**config.mk**
```make
export PLATFORM = ihp-sg13g2
export DESIGN_NAME = fifo_flex
export DESIGN_NICKNAME = d
export VERILOG_FILES = /design/src/rtl/fifo_pkg.sv /design/src/rtl/fifo_mem.sv /design/src/rtl/fifo_flex.sv
export SDC_FILE = /design/constraint.sdc
export NUM_CORES = 1
export LEC_CHECK = 0
export ABC_AREA = 1
export BUFFER_PORTS_ARGS = -buffer_cell sg13g2_buf_2
export CAP_MARGIN = 20
export CORE_MARGIN = 20
export CORE_UTILIZATION = 52
export CTS_CLUSTER_SIZE = 8
export DETAILED_ROUTE_END_ITERATION = 8
export GPL_TIMING_DRIVEN = 0
export PLACE_DENSITY = 0.75
export SYNTH_ARGS = -nofsm -noshare
export SYNTH_HDL_FRONTEND = slang
export SYNTH_SLANG_ARGS = --single-unit
export TNS_END_PERCENT = 1
```
**constraint.sdc**
```tcl
create_clock -name clk -period 1.3 [get_ports clk]
set_clock_uncertainty 0.2 [all_clocks]
set_input_delay 0 -clock clk [delete_from_list [all_inputs] [get_ports clk]]
set_output_delay 0 -clock clk [all_outputs]
set_load 0.05 [all_outputs]
```
**src/rtl/fifo_pkg.sv**
```systemverilog
// Shared types and helpers for the fifo_flex buffer family.
package fifo_pkg;

  typedef enum logic {
    FIFO_STD,
    FIFO_FWFT
  } fifo_mode_e;

  // Width needed to hold an occupancy of 0..depth inclusive.
  function automatic int cnt_w(input int depth);
    return $clog2(depth + 1);
  endfunction

endpackage

```
**src/rtl/fifo_mem.sv**
```systemverilog
// Register-array storage for fifo_flex: one synchronous write port, one
// asynchronous read port.
module fifo_mem #(
  parameter int N    = 8,
  parameter int DEEP = 16
) (
  input  logic                    clk,
  input  logic                    we,
  input  logic [$clog2(DEEP)-1:0] waddr,
  input  logic [N-1:0]            wdata,
  input  logic [$clog2(DEEP)-1:0] raddr,
  output logic [N-1:0]            rdata
);

  logic [N-1:0] mem_q [DEEP];

  // NOTE: storage has no reset; contents are only meaningful between the
  // pointers, so clearing them would buy nothing.
  always_ff @(posedge clk) begin
    if (we) begin
      mem_q[waddr] <= wdata;
    end
  end

  assign rdata = mem_q[raddr];

endmodule

```
**src/rtl/fifo_flex.sv**
```systemverilog
// Single-clock FIFO with selectable standard / first-word-fall-through read
// mode, programmable almost thresholds, occupancy count and sticky errors.
module fifo_flex
  import fifo_pkg::*;
#(
  parameter int         N     = 8,
  parameter int         DEEP  = 16,
  parameter fifo_mode_e MODE  = FIFO_STD,
  parameter int         AF_TH = DEEP - 2,
  parameter int         AE_TH = 2
) (
  input  logic                   clk,
  input  logic                   rst_n,
  input  logic [N-1:0]           in,
  input  logic                   wr,
  input  logic                   re,
  output logic [N-1:0]           out,
  output logic                   valid,
  output logic                   full,
  output logic                   empty,
  output logic                   almost_full,
  output logic                   almost_empty,
  output logic [cnt_w(DEEP)-1:0] count,
  output logic                   overflow,
  output logic                   underflow,
  input  logic                   clr_err
);

  localparam int AW = $clog2(DEEP);
  localparam int CW = cnt_w(DEEP);

  if ((DEEP < 2) || ((DEEP & (DEEP - 1)) != 0)) begin : g_chk_deep
    $error("fifo_flex: DEEP must be a power of two >= 2");
  end
  if ((AF_TH < 1) || (AF_TH > DEEP)) begin : g_chk_af
    $error("fifo_flex: AF_TH must lie in 1..DEEP");
  end
  if ((AE_TH < 0) || (AE_TH > DEEP - 1)) begin : g_chk_ae
    $error("fifo_flex: AE_TH must lie in 0..DEEP-1");
  end

  logic [AW-1:0] wr_ptr_q, wr_ptr_d;
  logic [AW-1:0] rd_ptr_q, rd_ptr_d;
  logic [CW-1:0] count_q, count_d;
  logic          overflow_q, overflow_d;
  logic          underflow_q, underflow_d;
  logic          wr_acc, re_acc;
  logic [N-1:0]  rd_data;

  assign full         = (count_q == CW'(DEEP));
  assign empty        = (count_q == '0);
  assign almost_full  = (count_q >= CW'(AF_TH));
  assign almost_empty = (count_q <= CW'(AE_TH));
  assign count        = count_q;
  assign overflow     = overflow_q;
  assign underflow    = underflow_q;

  always_comb begin
    // Accept decisions use only registered state, so a read in the same
    // cycle never makes room for a write to a full FIFO.
    wr_acc   = wr & ~full;
    re_acc   = re & ~empty;
    wr_ptr_d = wr_acc ? wr_ptr_q + AW'(1) : wr_ptr_q;
    rd_ptr_d = re_acc ? rd_ptr_q + AW'(1) : rd_ptr_q;
    count_d  = count_q;
    if (wr_acc && !re_acc) begin
      count_d = count_q + CW'(1);
    end else if (!wr_acc && re_acc) begin
      count_d = count_q - CW'(1);
    end
    overflow_d  = (overflow_q  & ~clr_err) | (wr & full);
    underflow_d = (underflow_q & ~clr_err) | (re & empty);
  end

  // NOTE: state registers use non-blocking assignments so every flop samples
  // the pre-edge values regardless of process ordering.
  always_ff @(posedge clk) begin
    if (!rst_n) begin
      wr_ptr_q    <= '0;
      rd_ptr_q    <= '0;
      count_q     <= '0;
      overflow_q  <= 1'b0;
      underflow_q <= 1'b0;
    end else begin
      wr_ptr_q    <= wr_ptr_d;
      rd_ptr_q    <= rd_ptr_d;
      count_q     <= count_d;
      overflow_q  <= overflow_d;
      underflow_q <= underflow_d;
    end
  end

  fifo_mem #(
    .N    (N),
    .DEEP (DEEP)
  ) u_mem (
    .clk   (clk),
    .we    (wr_acc & rst_n),
    .waddr (wr_ptr_q),
    .wdata (in),
    .raddr (rd_ptr_q),
    .rdata (rd_data)
  );

  if (MODE == FIFO_STD) begin : g_std
    logic [N-1:0] out_q, out_d;
    logic         valid_q, valid_d;

    always_comb begin
      out_d   = re_acc ? rd_data : out_q;
      valid_d = re_acc;
    end

    always_ff @(posedge clk) begin
      if (!rst_n) begin
        out_q   <= '0;
        valid_q <= 1'b0;
      end else begin
        out_q   <= out_d;
        valid_q <= valid_d;
      end
    end

    assign out   = out_q;
    assign valid = valid_q;
  end else begin : g_fwft
    // Head word is presented straight from storage; re pops it.
    assign out   = rd_data;
    assign valid = ~empty;
  end

endmodule

```
# ---- After elaboration in Yosys (flattened, before gate mapping)
# Memory sizes are Yosys's and may differ from the RTL's. A register that Yosys moved wholly into a read port is not among the register bits.
# Cells that the tools add are included.
dict set report op_classes {
  add_sub_neg 4
  order_cmp 2
  eq_ne 1
  n_mux 4
  n_bitwise 12
  reduce_logical 7
}
# op count
set ops {}
lappend ops {{5-bit two-way mux} 2}
lappend ops {{4-bit by 1-bit adder with 4-bit output (second input constant)} 2}
lappend ops {{1-bit bitwise AND} 7}
lappend ops {{5-bit by 1-bit adder with 5-bit output (second input constant)} 1}
lappend ops {{5-bit == test (second input constant)} 1}
lappend ops {{5-bit by 4-bit greater-or-equal comparator with 1-bit output (second input constant)} 1}
lappend ops {{5-bit by 2-bit less-or-equal comparator with 1-bit output (second input constant)} 1}
lappend ops {{5-bit zero test} 1}
lappend ops {{5-bit by 1-bit subtractor with 5-bit output (second input constant)} 1}
lappend ops {{1-bit zero test} 3}
lappend ops {{1-bit NOT} 3}
lappend ops {{1-bit logical AND} 2}
lappend ops {{1-bit two-way mux} 2}
lappend ops {{1-bit OR} 2}
lappend ops {{2-bit nonzero test} 1}
dict set report totals {
  ff_bits 16
  mem_bits_rw 128
  inputBits 13
  out_inout_bits 20
  word_cells 37
  mem_count 1
}
# memory depth width read_ports rd_clocked_by_memory_dff wr line_no
set memory_table {}
lappend memory_table {u_mem.mem_q 16 8 1 1 1 fifo_mem.sv:15} ;# logic [N-1:0] mem_q [DEEP];

# ---- Longest topological paths before layout
# Gate-level depths: netlist of the first run.
dict set report logic_depth {
  ltp_word 7
  mapped_depth 12
  ltp_nobuf 11
}

# ---- Hierarchy
# A second synthesis of the first run with hierarchy kept.
dict set report hier_totals {
  hier_cells 910
  area_unflattened_um2 13862.0
}
# mod n_inst cells_each area_each_um2 seq_area_each_um2
set modules_own_cells {}
lappend modules_own_cells {fifo_mem 1 773 11737.4 6270.6}
lappend modules_own_cells {fifo_flex 1 137 2124.7 1175.7}

# ---- Worst setup path before layout of the first run
# No wires, ideal clock.
dict set report synth_timing {
  path_type {flip-flop to flip-flop}
  startpoint {register count_q[0] (netlist: count[0])}
  endpoint {register count_q[3] (netlist: count[3])}
  setup_time_ns 0.121
  arrival_time_ns 1.379
  required_time_ns 0.979
  slack_ns -0.400
  path_stages_with_launch 12
  path_buffers 2
  period_less_slack_ns 1.700
  cell_sequence {dfrbpq_1 > buf_16 > nor2_2 > nand2_1 > nor2b_2 > nor2b_1 > nor2_1 > nand2b_1 > buf_2 > nand3_1 > nand2_1 > nor2_1}
}
dict set report synth_between {
  elab_chain_cells 6
  elab_cells_between_ends 15
  classes_between {add/sub: 2; eq/ne: 1; mux: 2; bitwise: 4; reduce/logical: 6}
}
# item line_no
set synth_lines {}
lappend synth_lines {{start: declaration} fifo_flex.sv:44} ;# logic [CW-1:0] count_q, count_d;
lappend synth_lines {{start signal: assignment} fifo_flex.sv:87} ;# count_q <= count_d;
lappend synth_lines {{5-bit == test *} fifo_flex.sv:50} ;# assign full = (count_q == CW'(DEEP));
lappend synth_lines {{named net full} fifo_flex.sv:19} ;# output logic full,
lappend synth_lines {{1-bit NOT *} fifo_flex.sv:61} ;# wr_acc = wr & ~full;
lappend synth_lines {{1-bit bitwise AND *} fifo_flex.sv:61}
lappend synth_lines {{1-bit zero test} fifo_flex.sv:68} ;# end else if (!wr_acc && re_acc) begin
lappend synth_lines {{1-bit logical AND} fifo_flex.sv:68}
lappend synth_lines {{2-bit nonzero test (no source line)} --}
# Mark *: on every way through the listed nets, which the timed path passes. The rest lies on a longest branch. The select of a mux whose other input is x is not followed.
# A chain may end at the register's enable or synchronous reset.

==> run metrics, run 1 <==
Net Sw Power around 0.0035 W; sequential-to-total area share from yosys stat 56.0%; H-Tree Depth 5; top-count cell post-synth nand2_1; worst min-delay path class in2reg; drt first pass iters 4; die height roughly 200 um; multi-input logic area about 5000 um^2; sw frac 22.8%; synth-to-layout area growth 37.5%; gr ovfl total 0; synthesized area around 13,000 um^2; Metal3 WL roughly 15 mm; Internal Pwr Total around 0.012 W; final WL ~33 mm; core area around 25,000 um^2; Wirelength per Cell 29.2 um; top cells by area, synth dfrbpq_1 56%, o21ai_1 10%, nand2_1 8.7%, nand3_1 4.4%, nand2b_1 3.5%; TNS Setup -12.99 ns; DP Worst Slack -0.757 ns; P_leak 558 nW; Slew @ Worst Pin between 0.3 and 0.4 ns; Post-synth top flop dfrbpq_1; fill count a little over 1,000; Yosys cell types 30; cells after synthesis 799; Reg area about 7500 um^2; DRT iter0 DRCs between 500 and 600; clock sinks ~150; period utilization 119%; final HPWL from detailed placement about 23 mm; failing checks negative hold slack, max-fanout violations, negative setup slack; Worst EP required 1.35 ns; largest net degree at the start of global routing 17; Crit Path Category reg2reg; CTS tree done; combinational power share 17.7%; Port Buffers 31; post-synth top area share a little under three fifths; Crit path arrival time 1.60 ns; Critical Path Start Type register; Period minus WS final between 1.5 and 2 ns; clock buffer depth 3; Ant. Diodes 0; Initial Utilization around 54%; Reg2Reg Setup Slack -0.24 ns; fmax approximately 0.65 GHz; share of cells above drive strength 1 about 22%; Power Dens Cells 836 nW/um^2; Final #Nets 1,150; final setup fails between 100 and 150; DR vias/cell between 5 and 6; GPL Wtd Cong 0.498; wl on Metal2 approximately 16 mm; Seq pwr share 47.4%; Vias 6,838; outcome complete, but fails checks; Slew Viols, Final 0; Ys Warns 1; I/O pin count 33; final hold violations 9; Clock Power Share about a third; vias in the first global route about 6,700; Tap Cells 0; final hold slack -0.376 ns; worst skew pair latency ~0.38 ns; RSZ-0062 raised after global routing true; area leader, netlist dfrbpq_1; Routed Antenna Nets 0; row cnt slightly above 40; final setup margin -0.242 ns; max_cap viols 0; Avg Synthesized Cell Area roughly 17 um^2; Max FO, Critical Path 8; DIE AREA between 30,000 and 40,000 um^2; FF+latch count, synth between 150 and 200; total CTS buffers just under 50; Post-synth top cells 159 x nand2_1, 152 x dfrbpq_1, 151 x o21ai_1; Slew headroom between 80 and 90%; root buf cell buf_8; Critical Path Sink Type register; initial antenna violation count 0; Residual DRC 0; clk slew on worst S/H paths approximately 0.03 ns; first-pass GRT wire length about 49 mm; Worst VDD drop 12.4 mV; all-layer global routing usage 11.2%; die width approximately 200 um; max-fanout violation count 1; WL Metal4 around 2.6 mm
-- path summary, 6_finish.rpt --
path / startpoint / endpoint / cells after the start
max: rd_ptr_q[1] / out[4] / 9
max reg2reg: rd_ptr_q[1] / out[4] / 9
min: rst_n / count[4] / 3
min reg2reg: u_mem.mem_q[9][7] / u_mem.mem_q[9][7] / 2
-- state kept, by name, indices dropped and copies added (netlist names) --
register / cells
u_mem.mem_q: 128
valid: 1
underflow: 1
wr_ptr_q: 4
overflow: 1
out: 8
count: 5
rd_ptr_q: 4
-- power by group through the flow --
stage	clock, W	combinational (W)	sequential (W)
2_1_floorplan	0	0.00133	0.00747
5_1_grt	0.00557	0.00291	0.00729
4_1_cts	0.00533	0.00262	0.00725
3_5_place_dp	0	0.00225	0.00731
3_3_place_gp	0	0.00214	0.00730
6_report	0.00534	0.00271	0.00726
-- kinds of logic (layout without fill, tap and decap cells) --
kind of cell    after synthesis  in the layout  share of synthesized area [%]
flops                       152            152                           56.0
simple gates                362            362                           23.0
xor+xnor                      2              2                          0.218
compound gates              205            205                           14.4
buf+inv                      77            270                           6.38
other cells                   1            152                         0.0545
-- layout by cell type, fill, tap and decap left out --
cell and n:
a21oi_1 33, dfrbpq_2 7, inv_4 5, nor4_1 1
nor4_2 2, nor2_1 26, and2_1 4, nor2b_1 4
a22oi_1 11, inv_2 10, inv_1 19, a221oi_1 7
nor2b_2 3, a21o_1 1, dlygate4sd3_1 15, xnor2_1 2
dfrbpq_1 145, buf_2 51, buf_8 80, nor3_2 1
buf_1 38, nand3_1 65, nor2_2 12, nand2_2 31
tiehi 152, a21oi_2 2, nor3_1 7, and3_1 1
nand2b_1 51, nand2_1 154, buf_16 27, o21ai_1 151
buf_4 25
-- per-stage QoR --
step / total power, W / std cells / utilization (%) / hold WS [ns] / instance area (um^2)
6_report: 0.0153 / 1143 / 74.1 / -0.376 / 18300
5_1_grt: 0.0158 / 1143 / 74.1 / -0.396 / 18300
4_1_cts: 0.0152 / 1141 / 72.9 / -0.395 / 18000
3_5_place_dp: 0.00955 / 1031 / 61.0 / -0.0331 / 15100
3_3_place_gp: 0.00943 / 981 / 59.5 / 0.00517 / 14700
2_1_floorplan: 0.00880 / 950 / - / -0.0938 / 14400
-- layout make-up --
type / instances / share of cell area, %
Tie cell: 152 / 6.03
Clock inverter: 8 / 0.238
Inverter: 26 / 1.02
Multi-Input combinational cell: 569 / 27.6
Sequential cell: 152 / 40.8
Timing Repair Buffer: 140 / 11.7
Buffer: 47 / 4.45
Clock buffer: 49 / 8.22
-- worst max-delay path: stages, from the launching register on --
cell      delay, ns
dfrbpq_2       0.21
buf_2          0.10
nand2_2        0.07
inv_4          0.05
buf_8          0.08
buf_8          0.09
a221oi_1       0.32
o21ai_1        0.16
a21oi_2        0.10
nor2_1         0.04
-- what timing repair did --
action / in CTS / in global routing
endpoints found under the setup margin: 149 / 147
hold endpoints to repair: 97 / 10
pin swaps: 36 / 16
setup buffers: 43 / 1
hold buffers: 14 / 1
gates resized for setup: 164 / 24
-- layer usage --
layer / global-route usage (%) / part of all wire [%] / vias to the layer above
Metal3: 17.6 / 44 / 332
Metal4: 0.582 / 7.8 / 6
Metal2: 27.9 / 48 / 3151
Metal1: - / - / 3349
Metal5: 0 / 0.19 / -
(Power assumes the default switching activity.)
==> inputs of run 2 (changes only) <==
--- a/config.mk
+++ b/config.mk
@@ -5,7 +5,6 @@
 export SDC_FILE = /design/constraint.sdc
 export NUM_CORES = 1
 export LEC_CHECK = 0
-export ABC_AREA = 1
 export BUFFER_PORTS_ARGS = -buffer_cell sg13g2_buf_2
 export CAP_MARGIN = 20
 export CORE_MARGIN = 20
==> run metrics, run 2 <==
outcome complete, but fails checks; failing checks max-fanout violations, negative setup slack; Worst EP required between 1 and 1.5 ns; fmax around 0.66 GHz; total CTS buffers between 40 and 50; vias in the first global route roughly 4,900; crit-path max cell delay ~0.22 ns; Crit path arrival time around 1.6 ns; gr ovfl total 0; Wirelength per Cell between 30 and 40 um; register with the most flip-flops u_mem.mem_q; final hold slack 0.0432 ns; root buf cell buf_8; worst setup path start count[0]; Critical Path Sink Type register; final setup fails 147; largest net degree at the start of global routing 17; Reg area about 7500 um^2; cells after synthesis ~490; Slew headroom between 80% and 90%; max FFs per register 128; slowest CP cell or4_1; Port Buffers 23; final hold violations 0; final setup margin -0.216 ns; period utilization 117%; I/O pin count 33; top cells by area, synth dfrbpq_1 57%, mux2_1 19%, mux4_1 12%, buf_1 1.5%, and2_1 1.3%; RSZ-0062 raised after global routing true; Final #Nets between 700 and 800; final HPWL from detailed placement about 17 mm; sequential-to-total area share from yosys stat 57.1%; fill count a little under 1,000; worst skew pair latency roughly 0.37 ns; Tap Cells 0; die height 198 um; Finished Cell Area approximately 17,000 um^2; Post-Layout Cell Count about 760; top-count cell post-synth dfrbpq_1; row cnt a little over 40; clock sinks between 150 and 200; worst min-delay path class in2reg; cells on worst reg2reg path 7; DR vias/cell between 5 and 6; CP Depth 7; Power Dens Cells ~780 nW/um^2; Critical path destination u_mem.mem_q[6][4]; Crit Reg-Reg Endpoint u_mem.mem_q[6][4]; Avg Synthesized Cell Area approximately 27 um^2; FF+latch count, synth approximately 150; final WL approximately 26 mm; DIE AREA 39,400 um^2; Critical Path Start Type register; GPL Wtd Cong ~0.49; Routed Antenna Nets 0; max_cap viols 0; Post-synth top cells 152 x dfrbpq_1, 139 x mux2_1, 40 x mux4_1; DRT iter0 DRCs 249; Slew Viols, Final 0; die width 198 um; Crit Path Category reg2reg; first-pass GRT wire length 38.6 mm; Reg2Reg Setup Slack -0.22 ns; WP buf/inv 2; area leader, netlist dfrbpq_1; CP top delay family simple AND/OR/NAND/NOR gates; Placed Area 14,500 um^2; share of cells above drive strength 1 between 15 and 20%; commonest non-fill, non-tap cell in the layout tiehi; P_leak between 600 and 700 nW; all-layer global routing usage under 10%; Period minus WS final between 1.5 and 2 ns; Max FO, Critical Path 8; Slew @ Worst Pin 0.260 ns; Vias around 4,600; core area ~24,000 um^2; Initial Utilization roughly 53%; synth-to-layout area growth 30.2%; CTS tree done; initial antenna violation count 0; r2r startpoint count[0]; clock buffer depth 3; Residual DRC 0; Worst path most repeated cell buf_8; Post-synth top flop dfrbpq_1; multi-input logic area approximately 5000 um^2; synthesized area approximately 13,000 um^2; max-fanout violation count 1; Yosys cell types 29; Worst VDD drop 4.82 mV; Final Power between 0.01 and 0.015 W; placed cell count 681; post-synth top area share 57.1%; clk slew on worst S/H paths roughly 0.030 ns; crit-path cells buf_8, or4_1, o21ai_1, nor3_2, nand2b_1, buf_8, mux2_1; drt first pass iters 4; Ant. Diodes 0; commonest cells after routing, fill and taps aside 152 x tiehi, 147 x dfrbpq_1, 139 x mux2_1; Ys Warns 1; H-Tree Depth 5
[run 2: worst min path at each step]
stage | startpoint | endpoint | cells after the start
after floorplan | wr | overflow | 2
after global placement | re | underflow | 3
after detailed placement | rst_n | count[4] | 2
after CTS | in[4] | u_mem.mem_q[9][4] | 2
after global routing | clr_err | underflow | 5
final | re | underflow | 4
[run 2: kinds of logic after synthesis]
group	share of synthesized area [%]
muxes	31.0
DFF	57.1
and+or+nand+nor	5.08
buffers and inverters	4.74
AOI/OAI and AO/OA	0.931
xor gates and xnor gates	1.11
other	0.0556
[run 2: per-stage QoR]
| step | utilization, % | setup slack [ns] | TNS, ns |
|---|---|---|---|
| after global routing | 69.4 | -0.292 | -30.72 |
| after detailed placement | 59.4 | -0.744 | -58.67 |
| final | 69.4 | -0.216 | -21.73 |
| after global placement | 58.7 | -0.418 | -27.41 |
| after CTS | 68.9 | -0.206 | -17.33 |
| after floorplan | - | -0.151 | -17.47 |
[run 2: area by class of cell]
| cell class | instances | share of cell area [%] |
|---|---|---|
| sequential | 152 | 43.9 |
| inverter | 5 | 0.171 |
| multi-input combinational | 273 | 29.5 |
| timing repair buffer | 71 | 5.96 |
| clock buffer | 49 | 8.86 |
| clock inverter | 8 | 0.256 |
| tie | 152 | 6.50 |
| buffer | 53 | 4.90 |
[run 2: what timing repair did]
item,4_1_cts,5_1_grt
resized for setup,75,10
hold endpoints to repair,105,6
endpoints found under the setup margin,154,155
setup buffers,8,3
pin swaps,9,11
hold buffers,13,2
[run 2: report_power, final]
part / switching, W / internal [W]
sequential: 0.000123 / 0.00683
clock: 0.00162 / 0.00366
combinational: 0.000464 / 0.000621
total: 0.00221 / 0.0111
[run 2: layer usage]
layer | vias up | routed length [um] | global-route usage (%)
Metal5 | - | 0 | 0
Metal4 | 0 | 1140 | 0.0682
Metal3 | 117 | 11100 | 13.6
Metal2 | 2118 | 13700 | 23.6
Metal1 | 2320 | - | -
[run 2: worst register-to-register path: cells and delay by family, from the launching register on]
| family | cells | stage delay [ns] |
|---|---|---|
| muxes | 1 | 0.18 |
| buffers and inverters | 2 | 0.20 |
| AOI/OAI and AO/OA | 1 | 0.20 |
| DFF | 1 | 0.18 |
| and+or+nand+nor | 3 | 0.42 |
==> inputs of run 3 (changes only) <==
--- a/config.mk
+++ b/config.mk
@@ -12,7 +12,9 @@
 export CTS_CLUSTER_SIZE = 8
 export DETAILED_ROUTE_END_ITERATION = 8
 export GPL_TIMING_DRIVEN = 0
+export MAX_ROUTING_LAYER = Metal4
 export PLACE_DENSITY = 0.75
+export RECOVER_POWER = 25
 export SYNTH_ARGS = -nofsm -noshare
 export SYNTH_HDL_FRONTEND = slang
 export SYNTH_SLANG_ARGS = --single-unit
==> run metrics, run 3 (synthesis results as in run 2) <==
crit-path max cell delay 0.22 ns; placed cell count 681; Routed Antenna Nets 0; Hold Crit Start re; Reg area between 7000 and 8000 um^2; Metal4 Resource Use GR 0.114%; Power Dens Cells just under 800 nW/um^2; Initial Utilization between 50% and 60%; Crit Reg-Reg Endpoint u_mem.mem_q[6][4]; row cnt just over 40; Wirelength per Cell 34.0 um; GRT Metal2 Usage between 20% and 30%; fill count roughly 990; combinational power share roughly 8%; sw frac around 17%; all-layer global routing usage ~13%; core area about 24,000 um^2; Reg2Reg Setup Slack -0.22 ns; Critical Path Start Type register; Residual DRC 0; DP Worst Slack -0.744 ns; Metal3 Use GR between 10% and 20%; Slew @ Worst Pin 0.266 ns; Clock Power Share approximately two fifths; P_leak about 630 nW; Worst EP required between 1 and 1.5 ns; fmax 0.656 GHz; H-Tree Depth 5; I/O pin count 33; Port Buffers 23; final hold violations 0; Worst VDD drop roughly 5.0 mV; failing checks max-fanout violations, negative setup slack; TNS Setup -22.28 ns; CTS tree done; commonest cells after routing, fill and taps aside 152 x tiehi, 147 x dfrbpq_1, 139 x mux2_1; clk slew on worst S/H paths ~0.03 ns; Max FO, Critical Path 8; DIE AREA 39,400 um^2; r2r startpoint count[0]; gr ovfl total 0; vias in the first global route slightly below 5,000; Hold Path Depth 4; GRT busiest layer Metal2; Tap Cells 0; DR vias/cell about 6.0; crit-path cells buf_8, or4_1, o21ai_1, nor3_2, nand2b_1, buf_8, mux2_1; final setup fails roughly 150; worst skew pair latency 0.37 ns; GPL Wtd Cong about 0.6; final WL approximately 26 mm; RSZ-0062 raised after global routing true; period utilization 117%; root buf cell buf_8; worst min-delay path class in2reg; Seq pwr share 52.2%; Period minus WS final 1.52 ns; die height between 150 and 200 um; multi-input logic area about 5000 um^2; Post-Layout Cell Count 763; Vias ~4,600; outcome complete, but fails checks; register with the most flip-flops u_mem.mem_q; Internal Pwr Total about 0.011 W; Placed Area 14,500 um^2; clock buffer depth 3; share of cells above drive strength 1 around 17%; Finished Cell Area 17,000 um^2; slowest CP cell or4_1; final setup margin -0.224 ns; Critical Path Sink Type register; final HPWL from detailed placement between 15 and 20 mm; max_cap viols 0; Slew Viols, Final 0; commonest non-fill, non-tap cell in the layout tiehi; DRT iter0 DRCs 201; Net Sw Power roughly 0.0022 W; largest net degree at the start of global routing 17; cells on worst reg2reg path 7; total CTS buffers 49; drt first pass iters 4; die width a little under 200 um; first-pass GRT wire length about 39 mm; Crit path arrival time approximately 1.6 ns; Slew headroom between 80 and 90%; Worst path most repeated cell buf_8; Crit Path Category reg2reg; Final #Nets just under 800; clock sinks 152; Hold Crit Endpoint underflow; Ant. Diodes 0; max-fanout violation count 1; max FFs per register ~130; initial antenna violation count 0; synth-to-layout area growth 30.1%
run 3: changes by cell type in the layout (fill, tap and decap cells not counted):
| cell | change |
|---|---|
| buf_2 | -6 |
| buf_1 | +5 |
| buf_4 | +1 |
run 3: how the worst max path moves through the flow:
stage	from	to	slack, ns	depth (start not counted)
3_5_place_dp	rd_ptr_q[1]	out[2]	-0.74	7
3_3_place_gp	rd_ptr_q[2]	out[7]	-0.42	6
4_1_cts	count[2]	u_mem.mem_q[6][4]	-0.21	7
6_report	count[0]	u_mem.mem_q[6][4]	-0.22	7
2_1_floorplan	count[0]	overflow	-0.15	5
5_1_grt	count[2]	u_mem.mem_q[10][2]	-0.29	7
run 3: per-stage QoR:
stage / hold WS, ns / util, % / total power [W]
2_1_floorplan: -0.0857 / - / 0.00772
3_3_place_gp: 0.0247 / 58.7 / 0.00792
3_5_place_dp: -0.00614 / 59.4 / 0.00797
4_1_cts: -0.271 / 68.9 / 0.0133
5_1_grt: 0.0413 / 69.4 / 0.0137
6_report: 0.0483 / 69.4 / 0.0133
run 3: routing by layer:
layer | routed length [um] | up-vias
Metal5 | 0 | -
Metal1 | - | 2317
Metal3 | 11100 | 125
Metal4 | 1170 | 0
Metal2 | 13600 | 2124
run 3: what timing repair did:
action	4_1_cts	5_1_grt
setup buffers	8	3
hold endpoints to repair	105	6
pin swaps	9	11
endpoints found under the setup margin	154	155
hold buffers	13	2
gates resized for setup	75	11
run 3: layout make-up:
| class | instances | area share, % |
|---|---|---|
| Tie cell | 152 | 6.50 |
| Multi-Input combinational cell | 273 | 29.5 |
| Timing Repair Buffer | 71 | 5.91 |
| Clock inverter | 8 | 0.256 |
| Buffer | 53 | 4.94 |
| Inverter | 5 | 0.171 |
| Sequential cell | 152 | 43.9 |
| Clock buffer | 49 | 8.86 |
run 3: worst max-delay path, delay by kind of cell, from the launching register on:
kind / cells / cell delay (ns)
buffers and inverters: 2 / 0.21
multiplexers: 1 / 0.18
AO/OA/AOI/OAI: 1 / 0.20
flip-flops: 1 / 0.19
AND/OR/NAND/NOR: 3 / 0.42
run 3: power groups by stage:
stage          Clock (W)  Sequential [W]  Combinational (W)
2_1_floorplan          0         0.00701           0.000710
3_3_place_gp           0         0.00698           0.000935
3_5_place_dp           0         0.00700           0.000969
4_1_cts          0.00532         0.00695            0.00105
5_1_grt          0.00554         0.00697            0.00116
6_report         0.00527         0.00695            0.00108
